**src/rtl/serial_subtractor_pkg.sv**
```systemverilog
// Shared definitions for the bit-serial subtractor: FSM state encodings and default width.
package serial_subtractor_pkg;

   localparam int DEFAULT_WIDTH = 8;

   typedef enum logic [1:0] {
      ST_IDLE = 2'd0,
      ST_RUN  = 2'd1,
      ST_DONE = 2'd2
   } state_t;

endpackage

```
**src/rtl/serial_subtractor_cell.sv**
```systemverilog
// 1-bit full-subtractor cell: diff = a - b - bin, bout set when the result borrows.
module serial_subtractor_cell (
   input  logic a,
   input  logic b,
   input  logic bin,
   output logic diff,
   output logic bout
);

   assign diff = a ^ b ^ bin;
   assign bout = (~a & b) | (~(a ^ b) & bin);

endmodule

```
**src/rtl/serial_subtractor.sv**
```systemverilog
// Bit-serial unsigned subtractor: one bit per clock, LSB first, through a single
// full-subtractor cell with the borrow fed back through a register.
module serial_subtractor
   import serial_subtractor_pkg::*;
#(
   parameter int WIDTH = DEFAULT_WIDTH
) (
   input  logic             clk,
   input  logic             rst,
   input  logic             start,
   input  logic [WIDTH-1:0] a,
   input  logic [WIDTH-1:0] b,
   output logic             busy,
   output logic             done,
   output logic [WIDTH-1:0] diff,
   output logic             bout
);

   localparam int CNT_W = $clog2(WIDTH);
   localparam logic [CNT_W-1:0] CNT_LAST = CNT_W'(WIDTH - 1);

   state_t           state_q, state_d;
   logic [WIDTH-1:0] a_sr_q, a_sr_d;
   logic [WIDTH-1:0] b_sr_q, b_sr_d;
   logic [WIDTH-1:0] diff_sr_q, diff_sr_d;
   logic [WIDTH-1:0] diff_q, diff_d;
   logic             borrow_q, borrow_d;
   logic             bout_q, bout_d;
   logic [CNT_W-1:0] cnt_q, cnt_d;
   logic             cell_diff, cell_bout;
   logic [WIDTH-1:0] diff_shift;

   serial_subtractor_cell u_cell (
      .a    (a_sr_q[0]),
      .b    (b_sr_q[0]),
      .bin  (borrow_q),
      .diff (cell_diff),
      .bout (cell_bout)
   );

   // Cell output enters at the MSB so bit i settles at position i after WIDTH shifts.
   assign diff_shift = {cell_diff, diff_sr_q[WIDTH-1:1]};

   always_ff @(posedge clk) begin
      if (rst) state_q <= ST_IDLE;
      else     state_q <= state_d;
   end

   always_comb begin
      state_d = state_q;
      unique case (state_q)
         ST_IDLE: if (start) state_d = ST_RUN;
         ST_RUN:  if (cnt_q == CNT_LAST) state_d = ST_DONE;
         ST_DONE: state_d = ST_IDLE;
         default: state_d = ST_IDLE;
      endcase
   end

   always_comb begin
      busy = (state_q == ST_RUN);
      done = (state_q == ST_DONE);
   end

   always_comb begin
      a_sr_d    = a_sr_q;
      b_sr_d    = b_sr_q;
      diff_sr_d = diff_sr_q;
      diff_d    = diff_q;
      borrow_d  = borrow_q;
      bout_d    = bout_q;
      cnt_d     = cnt_q;
      unique case (state_q)
         ST_IDLE: begin
            if (start) begin
               a_sr_d    = a;
               b_sr_d    = b;
               diff_sr_d = '0;
               borrow_d  = 1'b0;
               cnt_d     = '0;
            end
         end
         ST_RUN: begin
            a_sr_d    = a_sr_q >> 1;
            b_sr_d    = b_sr_q >> 1;
            diff_sr_d = diff_shift;
            borrow_d  = cell_bout;
            // Counter parks on the last index instead of wrapping.
            if (cnt_q == CNT_LAST) begin
               diff_d = diff_shift;
               bout_d = cell_bout;
            end else begin
               cnt_d = cnt_q + CNT_W'(1);
            end
         end
         default: ;
      endcase
   end

   always_ff @(posedge clk) begin
      if (rst) begin
         a_sr_q    <= '0;
         b_sr_q    <= '0;
         diff_sr_q <= '0;
         diff_q    <= '0;
         borrow_q  <= 1'b0;
         bout_q    <= 1'b0;
         cnt_q     <= '0;
      end else begin
         a_sr_q    <= a_sr_d;
         b_sr_q    <= b_sr_d;
         diff_sr_q <= diff_sr_d;
         diff_q    <= diff_d;
         borrow_q  <= borrow_d;
         bout_q    <= bout_d;
         cnt_q     <= cnt_d;
      end
   end

   assign diff = diff_q;
   assign bout = bout_q;

endmodule

```
**config.mk**
```make
export PLATFORM = ihp-sg13g2
export DESIGN_NAME = serial_subtractor
export DESIGN_NICKNAME = d
export VERILOG_FILES = /design/src/rtl/serial_subtractor_pkg.sv /design/src/rtl/serial_subtractor_cell.sv /design/src/rtl/serial_subtractor.sv
export SDC_FILE = /design/constraint.sdc
export NUM_CORES = 1
export LEC_CHECK = 0
export BUFFER_PORTS_ARGS = -buffer_cell sg13g2_buf_2
export CORE_AREA = 18 18 100 103
export CTS_CLUSTER_DIAMETER = 200
export CTS_CLUSTER_SIZE = 7
export DETAILED_ROUTE_END_ITERATION = 6
export DIE_AREA = 0 0 118 121
export PLACE_DENSITY = 0.78
export SYNTH_ARGS = -nofsm -noshare
export SYNTH_HDL_FRONTEND = slang
export SYNTH_SLANG_ARGS = --single-unit
```
**constraint.sdc**
```tcl
create_clock -name clk -period 0.9 [get_ports clk]
set_input_delay 0.045 -clock clk [delete_from_list [all_inputs] [get_ports clk]]
set_output_delay 0.045 -clock clk [all_outputs]
set_load 0.005 [all_outputs]
```
# After elaboration in Yosys (flattened, before gate mapping)
# Index checks and enable logic that the tools add are counted.
# Widths: inputs -> output; s select.
# op_classes
bitwise_logic,7
n_reduce_logical,6
n_mux,14
n_addsub,1
eq_ne,6
# op_table
op,n
$pmux 8 s2,3
$mux 8,3
$mux 3,2
$pmux 3 s2,1
$reduce_and 2->1,3
$mux 2,2
$ne 2x2->1 const B,2
$pmux 2 s2,1
$add 3x1->3 const B,1
$eq 3x3->1 const B,1
$reduce_and 3->1,1
$and 1x1->1,2
$eq 2x1->1 const B,1
$eq 2x2->1 const B,1
$logic_not 2->1,1
$ne 2x1->1 const B,1
$not 1->1,2
$pmux 1 s2,1
$reduce_bool 2->1,1
$xor 1x1->1,2
$mux 1,1
$or 1x1->1,1
# word_totals
input_bits,19
reg_bits,39
out_inout_bits,11
elab_cells,42

# Longest topological paths before layout
# Gate-level depths: netlist of run 1.
# depth
ltp_word,5
mapped_depth,7
depth_no_buf,5

# Modules after synthesis
# A second synthesis of run 1 with hierarchy kept.
# hier_totals
cells_unflattened,215
area_unflattened_um2,3692.3
# modules_own_cells
mod,n_inst,cells_each,area_per_inst_um2,seq_area_each_um2
serial_subtractor,1,210,3639.7,1861.6
serial_subtractor_cell,1,5,52.6,0.0

# Worst setup path after synthesis of run 1
# Ideal clock, no wire load.
# synth_timing
path_type,register to register
start,register state_q[1]
end,register cnt_q[0]
n_path_buf,2
arrival_ns,0.794
slack_ns,-0.032
path_stages_with_launch,7
synth_period_minus_slack_ns,0.932
setup_ns,0.138
required_ns,0.762
path_cell_list,dfrbpq_1 > nand2b_2 > buf_8 > inv_4 > nand4_1 > buf_4 > a221oi_1
# synth_between
elab_chain_len,3
word_cells_on_any_way,7
classes_between,eq/ne: 3; mux: 1; reduce/logical: 3
# synth_lines
element,line_no,source
"start, declared",serial_subtractor.sv:22,"state_t state_q, state_d;"
"start signal, assigned",serial_subtractor.sv:46,else state_q <= state_d;
$eq 2x1->1 / $logic_not 2->1 (equally long branches),serial_subtractor.sv:72,unique case (state_q)
$ne 2x2->1 (no source line) / $reduce_bool 2->1 (equally long branches),--,
$reduce_and 3->1 (no source line),--,
"end signal, assigned",serial_subtractor.sv:115,cnt_q <= cnt_d;
"end, declared",serial_subtractor.sv:29,"logic [CNT_W-1:0] cnt_q, cnt_d;"
# Several ways; a longest one is shown, not always the timed one.
# A chain may end at the register's enable or synchronous reset.

# Worst setup path in the final report of run 1
# layout_timing
start,register state_q[1]
end,"register diff_q[5], in the netlist diff[5]"
# layout_between
elab_chain_len,2
# layout_lines
element,line_no,source
$eq 2x1->1,serial_subtractor.sv:72,
$reduce_and 2->1 (no source line),--,
"end signal, assigned",serial_subtractor.sv:112,diff_q <= diff_d;
"end, declared",serial_subtractor.sv:26,"logic [WIDTH-1:0] diff_q, diff_d;"
# Every way passes these cells.

==> impl_metrics.env, run 1 <==
export IMPL_fin_nets=301
export IMPL_cts_max_path_buffers=2
export IMPL_critPathBufInv=3
export IMPL_max_freq_ghz=1.04
export IMPL_use_metal3=0.0812
export IMPL_die_h_um=121
export IMPL_vias=1478
export IMPL_viasPerCell=5.15
export IMPL_p_leak_nw=181
export IMPL_synth_seq_cells=38
export IMPL_critical_path_startpoint_type="flop"
export IMPL_fillerInstances=342
export IMPL_hold_path_class="in -> reg"
export IMPL_clk_latency_ns=0.23
export IMPL_totalWireLength_um=5620
export IMPL_grt_use_total=0.0575
export IMPL_grt_overflow_total=0
export IMPL_netlist_instances=183
export IMPL_grtUsagemetal4=0.000692
export IMPL_syn_area_per_cell_um2=17.8
export IMPL_start_util=0.480
export IMPL_cts_buffers=9
export IMPL_cts_htree_levels=3
export IMPL_skew_ns=0.00426
export IMPL_cts_tree="built"
export IMPL_gp_congestion=0.468
export IMPL_post_dp_hpwl_um=4180
export IMPL_worst_pin_slew_ns=0.194
export IMPL_clock_sinks=38
export IMPL_post_route_period_util=1.06
export IMPL_grt_pass1_vias=1472
export IMPL_synth_cell_type_count=24
export IMPL_outcome="finished, violations left"
export IMPL_crit_family="simple AND/OR/NAND/NOR gates"
export IMPL_crit_chain="nand2b_2 > inv_4 > nand4_1 > buf_1 > buf_8 > nand2_1 > a21oi_2"
export IMPL_finalSetupViolCount=10
export IMPL_critical_path_slowest_cell="dfrbpq_2"
export IMPL_max_cap_violations=0
export IMPL_clk_pin_slew_ns=0.04
export IMPL_yosysSeqAreaShare=0.572
export IMPL_synth_warnings=1
export IMPL_antenna_found_initial=0
export IMPL_drc=0
export IMPL_setup_ws_ns=-0.0578
export IMPL_syn_area_um2=3260
export IMPL_drtPass1Iterations=5
export IMPL_use_metal2=0.160
export IMPL_ant_nets=0
export IMPL_drive_gt1_frac=0.244
export IMPL_switching_power_uw=565
export IMPL_hold_slack_ns=0.106
export IMPL_core_um2=6790
export IMPL_drtIter0Drc=78
export IMPL_maxSlewHeadroom=0.923
export IMPL_worst_ep_arrival_time_ns=1.07
export IMPL_drv_fanout=0
export IMPL_tap_cells=0
export IMPL_area_growth_pct=31.9
export IMPL_drv_slew=0
export IMPL_holdCritStartpoint="b[5]"
export IMPL_min_period_ns=0.958
export IMPL_ios=30
export IMPL_post_route_util=0.633
export IMPL_die_area_um2=14300
export IMPL_portBuffers=29
export IMPL_total_power_mw=3.52
export IMPL_p_sw_frac=0.161
export IMPL_power_per_cell_area_nw_per_um2=819
export IMPL_slowest_delay_ns=0.19
export IMPL_grt_busiest_layer="Metal2"
export IMPL_rows=22
export IMPL_grt_max_degree=9
export IMPL_die_x_um=118
export IMPL_worstReg2RegStart="state_q[1]$_SDFFE_PP0P_"
export IMPL_pwr_share_comb=0.085
export IMPL_critPathRequiredTime_ns=1.01
export IMPL_diodes=0
export IMPL_stdcell_count=287
export IMPL_root_buffer="buf_4"
export IMPL_cp_end_kind="flop"
export IMPL_worstSetupStartpoint="state_q[1]$_SDFFE_PP0P_"
export IMPL_violations="setup timing"
export IMPL_path_max_fanout=8
export IMPL_finalHoldViolations=0
export IMPL_path_class="reg -> reg"
export IMPL_seqPwrFrac=0.680
export IMPL_p_int_mw=2.95
export IMPL_clkPwrFrac=0.235
export IMPL_rsz0062_at_grt="true"
export IMPL_setup_tns_ns=-0.429
export IMPL_place_inst=260
export IMPL_ir_drop_v=0.00902
export IMPL_wire_per_inst_um=19.6
export IMPL_grt_pass1_wl_um=8810
[what timing repair did]
action | in CTS | in global routing
setup buffers | 2 | 6
resized for setup | 10 | 15
endpoints found under the hold margin | 4 | 0
hold buffers | 3 | 0
setup endpoints to repair | 22 | 34
pin swaps | 1 | 3
[final cells by class]
| cell class | count | area [um2] | share of cell area |
|---|---|---|---|
| sequential | 38 | 1870 | 0.434 |
| multi-input combinational | 129 | 1280 | 0.297 |
| timing repair buffer | 63 | 677 | 0.158 |
| tie | 38 | 276 | 0.0642 |
| clock buffer | 14 | 167 | 0.0389 |
| inverter | 3 | 21.8 | 0.00507 |
| clock inverter | 2 | 10.9 | 0.00253 |
[tightest hold or removal path: cells and delay by family]
kind	cells	cell delay [ns]
buf+inv	1	0.06
simple gates	2	0.09
mux	1	0.11
[stage by stage]
| step | setup WS [ns] | cell area, um2 |
|---|---|---|
| 6_report | -0.0578 | 4290 |
| 3_5_place_dp | -0.0484 | 3860 |
| 4_1_cts | -0.0258 | 4150 |
| 2_1_floorplan | 0.0165 | 3530 |
| 3_3_place_gp | -0.00315 | 3860 |
| 5_1_grt | -0.120 | 4290 |
[cells by family after synthesis]
kind of cell    share of synthesized area
mux                                0.0780
flops                               0.572
buf+inv                            0.0451
xor+xnor                          0.00891
compound gates                     0.0745
other cells                       0.00223
simple gates                        0.220
[cell usage in the layout (no fill, tap or decap), drive strengths merged]
master        n
buf          74
nor2         47
tiehi        38
dfrbpq       38
nor3         18
nand2        18
mux2         14
a22oi        11
a21oi         9
inv           5
o21ai         3
dlygate4sd3   3
nor2b         2
xnor2         2
nand2b        2
or2           1
nand4         1
a221oi        1
[cells in the mapped netlist, drive strengths merged]
library cell	count	area (um2)
nand2b	2	23.6
buf	12	125
nand2	18	131
a221oi	1	14.5
nand4	1	10.9
inv	3	21.8
dfrbpq	38	1860
nor2	47	345
mux2	14	254
xnor2	2	29.0
nor2b	2	18.1
tiehi	1	7.26
or2	1	9.07
a21oi	9	81.6
a22oi	11	119
nor3	18	178
o21ai	3	27.2
[worst paths after layout]
| check | endpoint | slack [ns] | cells after the start |
|---|---|---|---|
| min reg2reg | diff[1]$_SDFFE_PP0P_ | 0.30 | 2 |
| max | diff[5]$_SDFFE_PP0P_ | -0.06 | 7 |
| min | b_sr_q[5]$_SDFFE_PP0P_ | 0.11 | 4 |
| max reg2reg | diff[5]$_SDFFE_PP0P_ | -0.06 | 7 |
[power groups by stage]
stage               clock (mW)  combinational [mW]  sequential, mW
finish                   0.827               0.300            2.39
global route             0.915               0.330            2.39
CTS                      0.853               0.274            2.39
detailed placement           0               0.256            2.42
global placement             0               0.252            2.42
floorplan                    0               0.186            2.41
[per-layer routing]
| metal | up-vias | wire length [um] |
|---|---|---|
| Metal3 | 24 | 2210 |
| Metal1 | 814 | - |
| Metal5 | - | 0 |
| Metal2 | 640 | 3290 |
| Metal4 | 0 | 119 |
[registers in the layout, indices dropped and copies added, names as in the netlist]
signal     flops
a_sr_q         8
b_sr_q         8
diff           8
diff_sr_q      7
cnt_q          3
state_q        2
borrow_q       1
bout           1
Power figures use the tool's default switching activity.
==> inputs of run 2 (changes only) <==
--- a/config.mk
+++ b/config.mk
@@ -7,11 +7,12 @@
 export LEC_CHECK = 0
 export BUFFER_PORTS_ARGS = -buffer_cell sg13g2_buf_2
 export CORE_AREA = 18 18 100 103
-export CTS_CLUSTER_DIAMETER = 200
+export CTS_CLUSTER_DIAMETER = 60
 export CTS_CLUSTER_SIZE = 7
 export DETAILED_ROUTE_END_ITERATION = 6
 export DIE_AREA = 0 0 118 121
 export PLACE_DENSITY = 0.78
+export SETUP_SLACK_MARGIN = 0.05
 export SYNTH_ARGS = -nofsm -noshare
 export SYNTH_HDL_FRONTEND = slang
 export SYNTH_SLANG_ARGS = --single-unit
==> run 2 against run 1 <==
The flow still finishes with violations (setup timing). Sequential power is essentially flat. Clock-buffer cell count did not move. Die area did not move. Clock power about the same. Clock skew up 0.0012 ns. First-iteration DRC count shrank 44%. Power increased by 0.91%. Worst hold slack got worse by 0.0038 ns. Core utilization increased by 2.2 points. Critical path type unchanged. Largest cell class unchanged.
==> impl_metrics.env, run 2 (synthesis gave the netlist of run 1 again) <==
export IMPL_clock_sinks=38
export IMPL_drv_slew=0
export IMPL_regToRegEndpoint="diff[1]$_SDFFE_PP0P_"
export IMPL_wl_metal2_um=3290
export IMPL_power_per_cell_area_nw_per_um2=799
export IMPL_violations="setup timing"
export IMPL_area_growth_pct=36.4
export IMPL_max_freq_ghz=1.07
export IMPL_skew_ns=0.00546
export IMPL_seqPwrFrac=0.674
export IMPL_clk_latency_ns=0.23
export IMPL_ir_drop_v=0.00793
export IMPL_totalWireLength_um=5670
export IMPL_place_area_um2=3880
export IMPL_stdcell_area_um2=4440
export IMPL_ant_nets=0
export IMPL_drv_fanout=0
export IMPL_diodes=0
export IMPL_r2r_slack_ns=-0.04
export IMPL_post_dp_hpwl_um=4070
export IMPL_critPathRequiredTime_ns=1.00
export IMPL_p_sw_frac=0.165
export IMPL_clkPwrFrac=0.234
export IMPL_clk_pin_slew_ns=0.04
export IMPL_worst_ep_arrival_time_ns=1.04
export IMPL_r2r_cells=6
export IMPL_drive_gt1_frac=0.359
export IMPL_hold_path_class="in -> reg"
export IMPL_rsz0062_at_grt="true"
export IMPL_root_buffer="buf_4"
export IMPL_core_um2=6790
export IMPL_mostFrequentLayoutCells="38 x tiehi, 38 x buf_2, 36 x dfrbpq_1"
export IMPL_tap_cells=0
export IMPL_path_class="reg -> reg"
export IMPL_min_period_ns=0.938
export IMPL_endpoint="diff[1]$_SDFFE_PP0P_"
export IMPL_p_int_mw=2.97
export IMPL_cts_max_path_buffers=2
export IMPL_finalHoldViolations=0
export IMPL_hold_slack_ns=0.102
export IMPL_drtIter0Drc=44
export IMPL_pwr_share_comb=0.093
export IMPL_finalSetupViolCount=14
export IMPL_grt_pass1_wl_um=9010
export IMPL_cts_htree_levels=3
export IMPL_grt_max_degree=9
export IMPL_worst_pin_slew_ns=0.163
export IMPL_grt_pass1_vias=1549
export IMPL_antenna_found_initial=0
export IMPL_drtPass1Iterations=4
export IMPL_cts_buffers=9
export IMPL_critical_path_startpoint_type="flop"
export IMPL_die_h_um=121
export IMPL_vias=1446
export IMPL_setup_ws_ns=-0.0381
export IMPL_start_util=0.480
export IMPL_maxSlewHeadroom=0.935
export IMPL_gp_congestion=0.476
export IMPL_portBuffers=29
export IMPL_preCtsSetupSlack_ns=0.00278
export IMPL_p_leak_nw=176
export IMPL_post_route_period_util=1.04
export IMPL_wl_metal3_um=2270
export IMPL_die_area_um2=14300
export IMPL_metal4_wirelength_um=105
export IMPL_path_max_fanout=8
export IMPL_cts_tree="built"
export IMPL_viasPerCell=5.04
export IMPL_worstReg2RegStart="state_q[1]$_SDFFE_PP0P_"
export IMPL_wire_per_inst_um=19.8
export IMPL_outcome="finished, violations left"
export IMPL_fin_nets=301
export IMPL_cp_end_kind="flop"
export IMPL_max_cap_violations=0
export IMPL_drc=0
export IMPL_ios=30
export IMPL_rows=22
export IMPL_die_x_um=118
export IMPL_worstSetupStartpoint="state_q[1]$_SDFFE_PP0P_"
export IMPL_grt_overflow_total=0
export IMPL_fillerInstances=323
export IMPL_switching_power_uw=585
export IMPL_grt_use_total=0.0582
run 2: changes by cell type in the layout (fill, tap and decap cells not counted), sizes merged:
cell	previous run	this run
buf	74	75
dlygate4sd3	3	2
run 2: worst min-delay path by stage:
stage | startpoint | end | cells past startpoint
finish | a[5] | a_sr_q[5]$_SDFFE_PP0P_ | 4
global route | a[2] | a_sr_q[2]$_SDFFE_PP0P_ | 4
floorplan | a[7] | a_sr_q[7]$_SDFFE_PP0P_ | 2
global placement | a[7] | a_sr_q[7]$_SDFFE_PP0P_ | 3
detailed placement | b[7] | b_sr_q[7]$_SDFFE_PP0P_ | 3
CTS | a[6] | a_sr_q[6]$_SDFFE_PP0P_ | 4
run 2: worst max-delay path, stage by stage (launching register included):
cell and delay, ns:
dfrbpq_2 0.19, nand2b_2 0.14, buf_2 0.11, nor3_2 0.14, buf_8 0.12, nand2_1 0.06, a21oi_2 0.06
run 2: area by class of cell:
class	count	area, um2	share of cell area
Timing Repair Buffer	63	673	0.152
Inverter	3	21.8	0.00490
Sequential cell	38	1870	0.420
Clock inverter	2	10.9	0.00245
Tie cell	38	276	0.0621
Clock buffer	14	167	0.0376
Multi-Input combinational cell	129	1430	0.321
run 2: timing repair:
| item | in CTS | in global routing |
|---|---|---|
| setup buffers | 7 | 2 |
| endpoints found under the setup margin | 35 | 38 |
| hold buffers | 2 | 0 |
| resized for setup | 34 | 27 |
| pin swaps | 12 | 7 |
| hold endpoints to repair | 2 | 0 |
run 2: layer usage:
metal / GRT usage / up-vias / share of wire
Metal2: 0.158 / 619 / 0.58
Metal4: 0 / 0 / 0.019
Metal3: 0.0854 / 16 / 0.40
Metal5: 0 / - / 0
Metal1: - / 811 / -
run 2: power by group through the flow:
| stage | logic, mW | clock network (mW) | registers (mW) |
|---|---|---|---|
| final | 0.329 | 0.830 | 2.39 |
| after global routing | 0.359 | 0.928 | 2.40 |
| after CTS | 0.287 | 0.856 | 2.39 |
| after detailed placement | 0.249 | 0 | 2.42 |
| after global placement | 0.245 | 0 | 2.42 |
| after floorplan | 0.186 | 0 | 2.41 |
run 2: metrics by stage:
step,util,std cells,setup TNS [ns],total power [mW]
2_1_floorplan,-,220,0,2.60
3_3_place_gp,0.571,260,0,2.66
3_5_place_dp,0.571,260,0,2.67
4_1_cts,0.632,285,0,3.53
5_1_grt,0.655,287,-1.51,3.68
6_report,0.655,287,-0.278,3.55
==> inputs of run 3 (changes only) <==
--- a/config.mk
+++ b/config.mk
@@ -11,7 +11,7 @@
 export CTS_CLUSTER_SIZE = 7
 export DETAILED_ROUTE_END_ITERATION = 6
 export DIE_AREA = 0 0 118 121
-export PLACE_DENSITY = 0.78
+export PLACE_DENSITY = 0.82
 export SETUP_SLACK_MARGIN = 0.05
 export SYNTH_ARGS = -nofsm -noshare
 export SYNTH_HDL_FRONTEND = slang
==> run 3 against run 2 <==
The run still ends with setup timing unresolved. Die area unchanged. Fmax fell by 0.95%. Combinational power grew 6%. Critical path depth did not move. Sequential power about the same. Critical endpoint is now busy.
==> impl_metrics.env, run 3 (synthesis gave the netlist of run 1 again) <==
export IMPL_gp_congestion=0.475
export IMPL_stdcell_count=287
export IMPL_drc=0
export IMPL_maxSlewHeadroom=0.921
export IMPL_die_x_um=118
export IMPL_mostFrequentLayoutCells="38 x tiehi, 36 x dfrbpq_1, 33 x nor2_1, 33 x buf_2, 22 x buf_1"
export IMPL_stdcell_area_um2=4490
export IMPL_grt_pass1_vias=1459
export IMPL_finalHoldViolations=0
export IMPL_skew_ns=0.00684
export IMPL_drtPass1Iterations=4
export IMPL_cts_tree="built"
export IMPL_grt_use_total=0.0615
export IMPL_ios=30
export IMPL_post_dp_hpwl_um=4370
export IMPL_cts_htree_levels=3
export IMPL_place_area_um2=3890
export IMPL_grt_overflow_total=0
export IMPL_hold_slack_ns=0.0772
export IMPL_post_route_period_util=1.05
export IMPL_cts_max_path_buffers=2
export IMPL_worst_ep_arrival_time_ns=0.90
export IMPL_drv_slew=0
export IMPL_p_leak_nw=172
export IMPL_die_h_um=121
export IMPL_outcome="finished, violations left"
export IMPL_wire_per_inst_um=22.1
export IMPL_area_growth_pct=37.8
export IMPL_antenna_found_initial=0
export IMPL_fin_nets=301
export IMPL_critPathRequiredTime_ns=0.85
export IMPL_totalWireLength_um=6340
export IMPL_path_max_fanout=8
export IMPL_place_inst=262
export IMPL_max_freq_ghz=1.06
export IMPL_grt_pass1_wl_um=9250
export IMPL_diodes=0
export IMPL_total_power_mw=3.58
export IMPL_path_class="reg -> out"
export IMPL_layout_commonest_cell="tiehi"
export IMPL_rsz0062_at_grt="true"
export IMPL_cp_end_kind="output pin"
export IMPL_grt_max_degree=9
export IMPL_ir_drop_v=0.00697
export IMPL_power_per_cell_area_nw_per_um2=799
export IMPL_worst_pin_slew_ns=0.197
export IMPL_clock_sinks=38
export IMPL_setup_ws_ns=-0.0472
export IMPL_tap_cells=0
export IMPL_viasPerCell=5.24
export IMPL_finalSetupViolCount=25
export IMPL_cts_buffers=9
export IMPL_rows=22
export IMPL_clk_pin_slew_ns=0.04
export IMPL_ant_nets=0
export IMPL_critical_path_startpoint_type="flop"
export IMPL_min_period_ns=0.947
export IMPL_drive_gt1_frac=0.355
export IMPL_max_cap_violations=0
export IMPL_vias=1503
export IMPL_core_um2=6790
export IMPL_die_area_um2=14300
export IMPL_drtIter0Drc=78
export IMPL_root_buffer="buf_4"
export IMPL_drv_fanout=0
export IMPL_setup_tns_ns=-0.461
export IMPL_clk_latency_ns=0.23
export IMPL_hold_path_class="in -> reg"
export IMPL_portBuffers=29
export IMPL_violations="setup timing"
export IMPL_start_util=0.480
[run 3: cell types whose count changed in the layout (fill, tap and decap cells not counted), moves of 2 or more]
cell	change
buf_8	+3
buf_2	-5
nand2_1	+2
nand2_2	-2
buf_1	+3
[run 3: final cells by class]
| cell class | instances | area [um2] |
|---|---|---|
| Clock buffer | 14 | 167 |
| Sequential cell | 38 | 1870 |
| Clock inverter | 2 | 10.9 |
| Inverter | 3 | 21.8 |
| Timing Repair Buffer | 63 | 706 |
| Multi-Input combinational cell | 129 | 1440 |
| Tie cell | 38 | 276 |
| Fill cell | 333 | 2300 |
[run 3: what timing repair did]
action / CTS / global route
gates resized for setup: 15 / 47
setup endpoints to repair: 34 / 39
gates cloned: 0 / 0
endpoints found under the hold margin: 2 / 0
pin swaps: 9 / 16
hold buffers: 2 / 0
setup buffers: 3 / 4
[run 3: metrics by stage]
stage                util  setup WS [ns]
finish              0.661        -0.0472
global route        0.661         -0.111
CTS                 0.617        -0.0166
detailed placement  0.573        -0.0203
global placement    0.573        0.00785
floorplan               -         0.0165
[run 3: path summary, 6_finish.rpt]
kind | end | startpoint | cells past startpoint | slack, ns
max | busy | state_q[1]$_SDFFE_PP0P_ | 6 | -0.05
min | cnt_q[1]$_SDFFE_PP0P_ | rst | 3 | 0.08
max reg2reg | diff[7]$_SDFFE_PP0P_ | state_q[1]$_SDFFE_PP0P_ | 6 | -0.04
min reg2reg | diff[2]$_SDFFE_PP0P_ | diff[2]$_SDFFE_PP0P_ | 2 | 0.30
[run 3: routing by layer]
layer,wire length (um),track usage,share of wire,vias up
Metal1,-,-,-,810
Metal2,3990,0.180,0.63,655
Metal3,2220,0.0804,0.35,35
Metal4,117,0.00104,0.018,3
Metal5,7,0,0.0011,-
[run 3: report_power, final]
group | total (mW) | switching, mW | internal [mW]
combinational | 0.348 | 0.174 | 0.174
clock | 0.839 | 0.404 | 0.435
sequential | 2.40 | 0.0325 | 2.36
[run 3: worst max-delay path, cell delays in order, from the launching register on]
cell and delay (ns):
dfrbpq_2 0.19, nand2b_2 0.15, inv_4 0.04, buf_1 0.08, buf_8 0.08, buf_8 0.07, buf_8 0.07
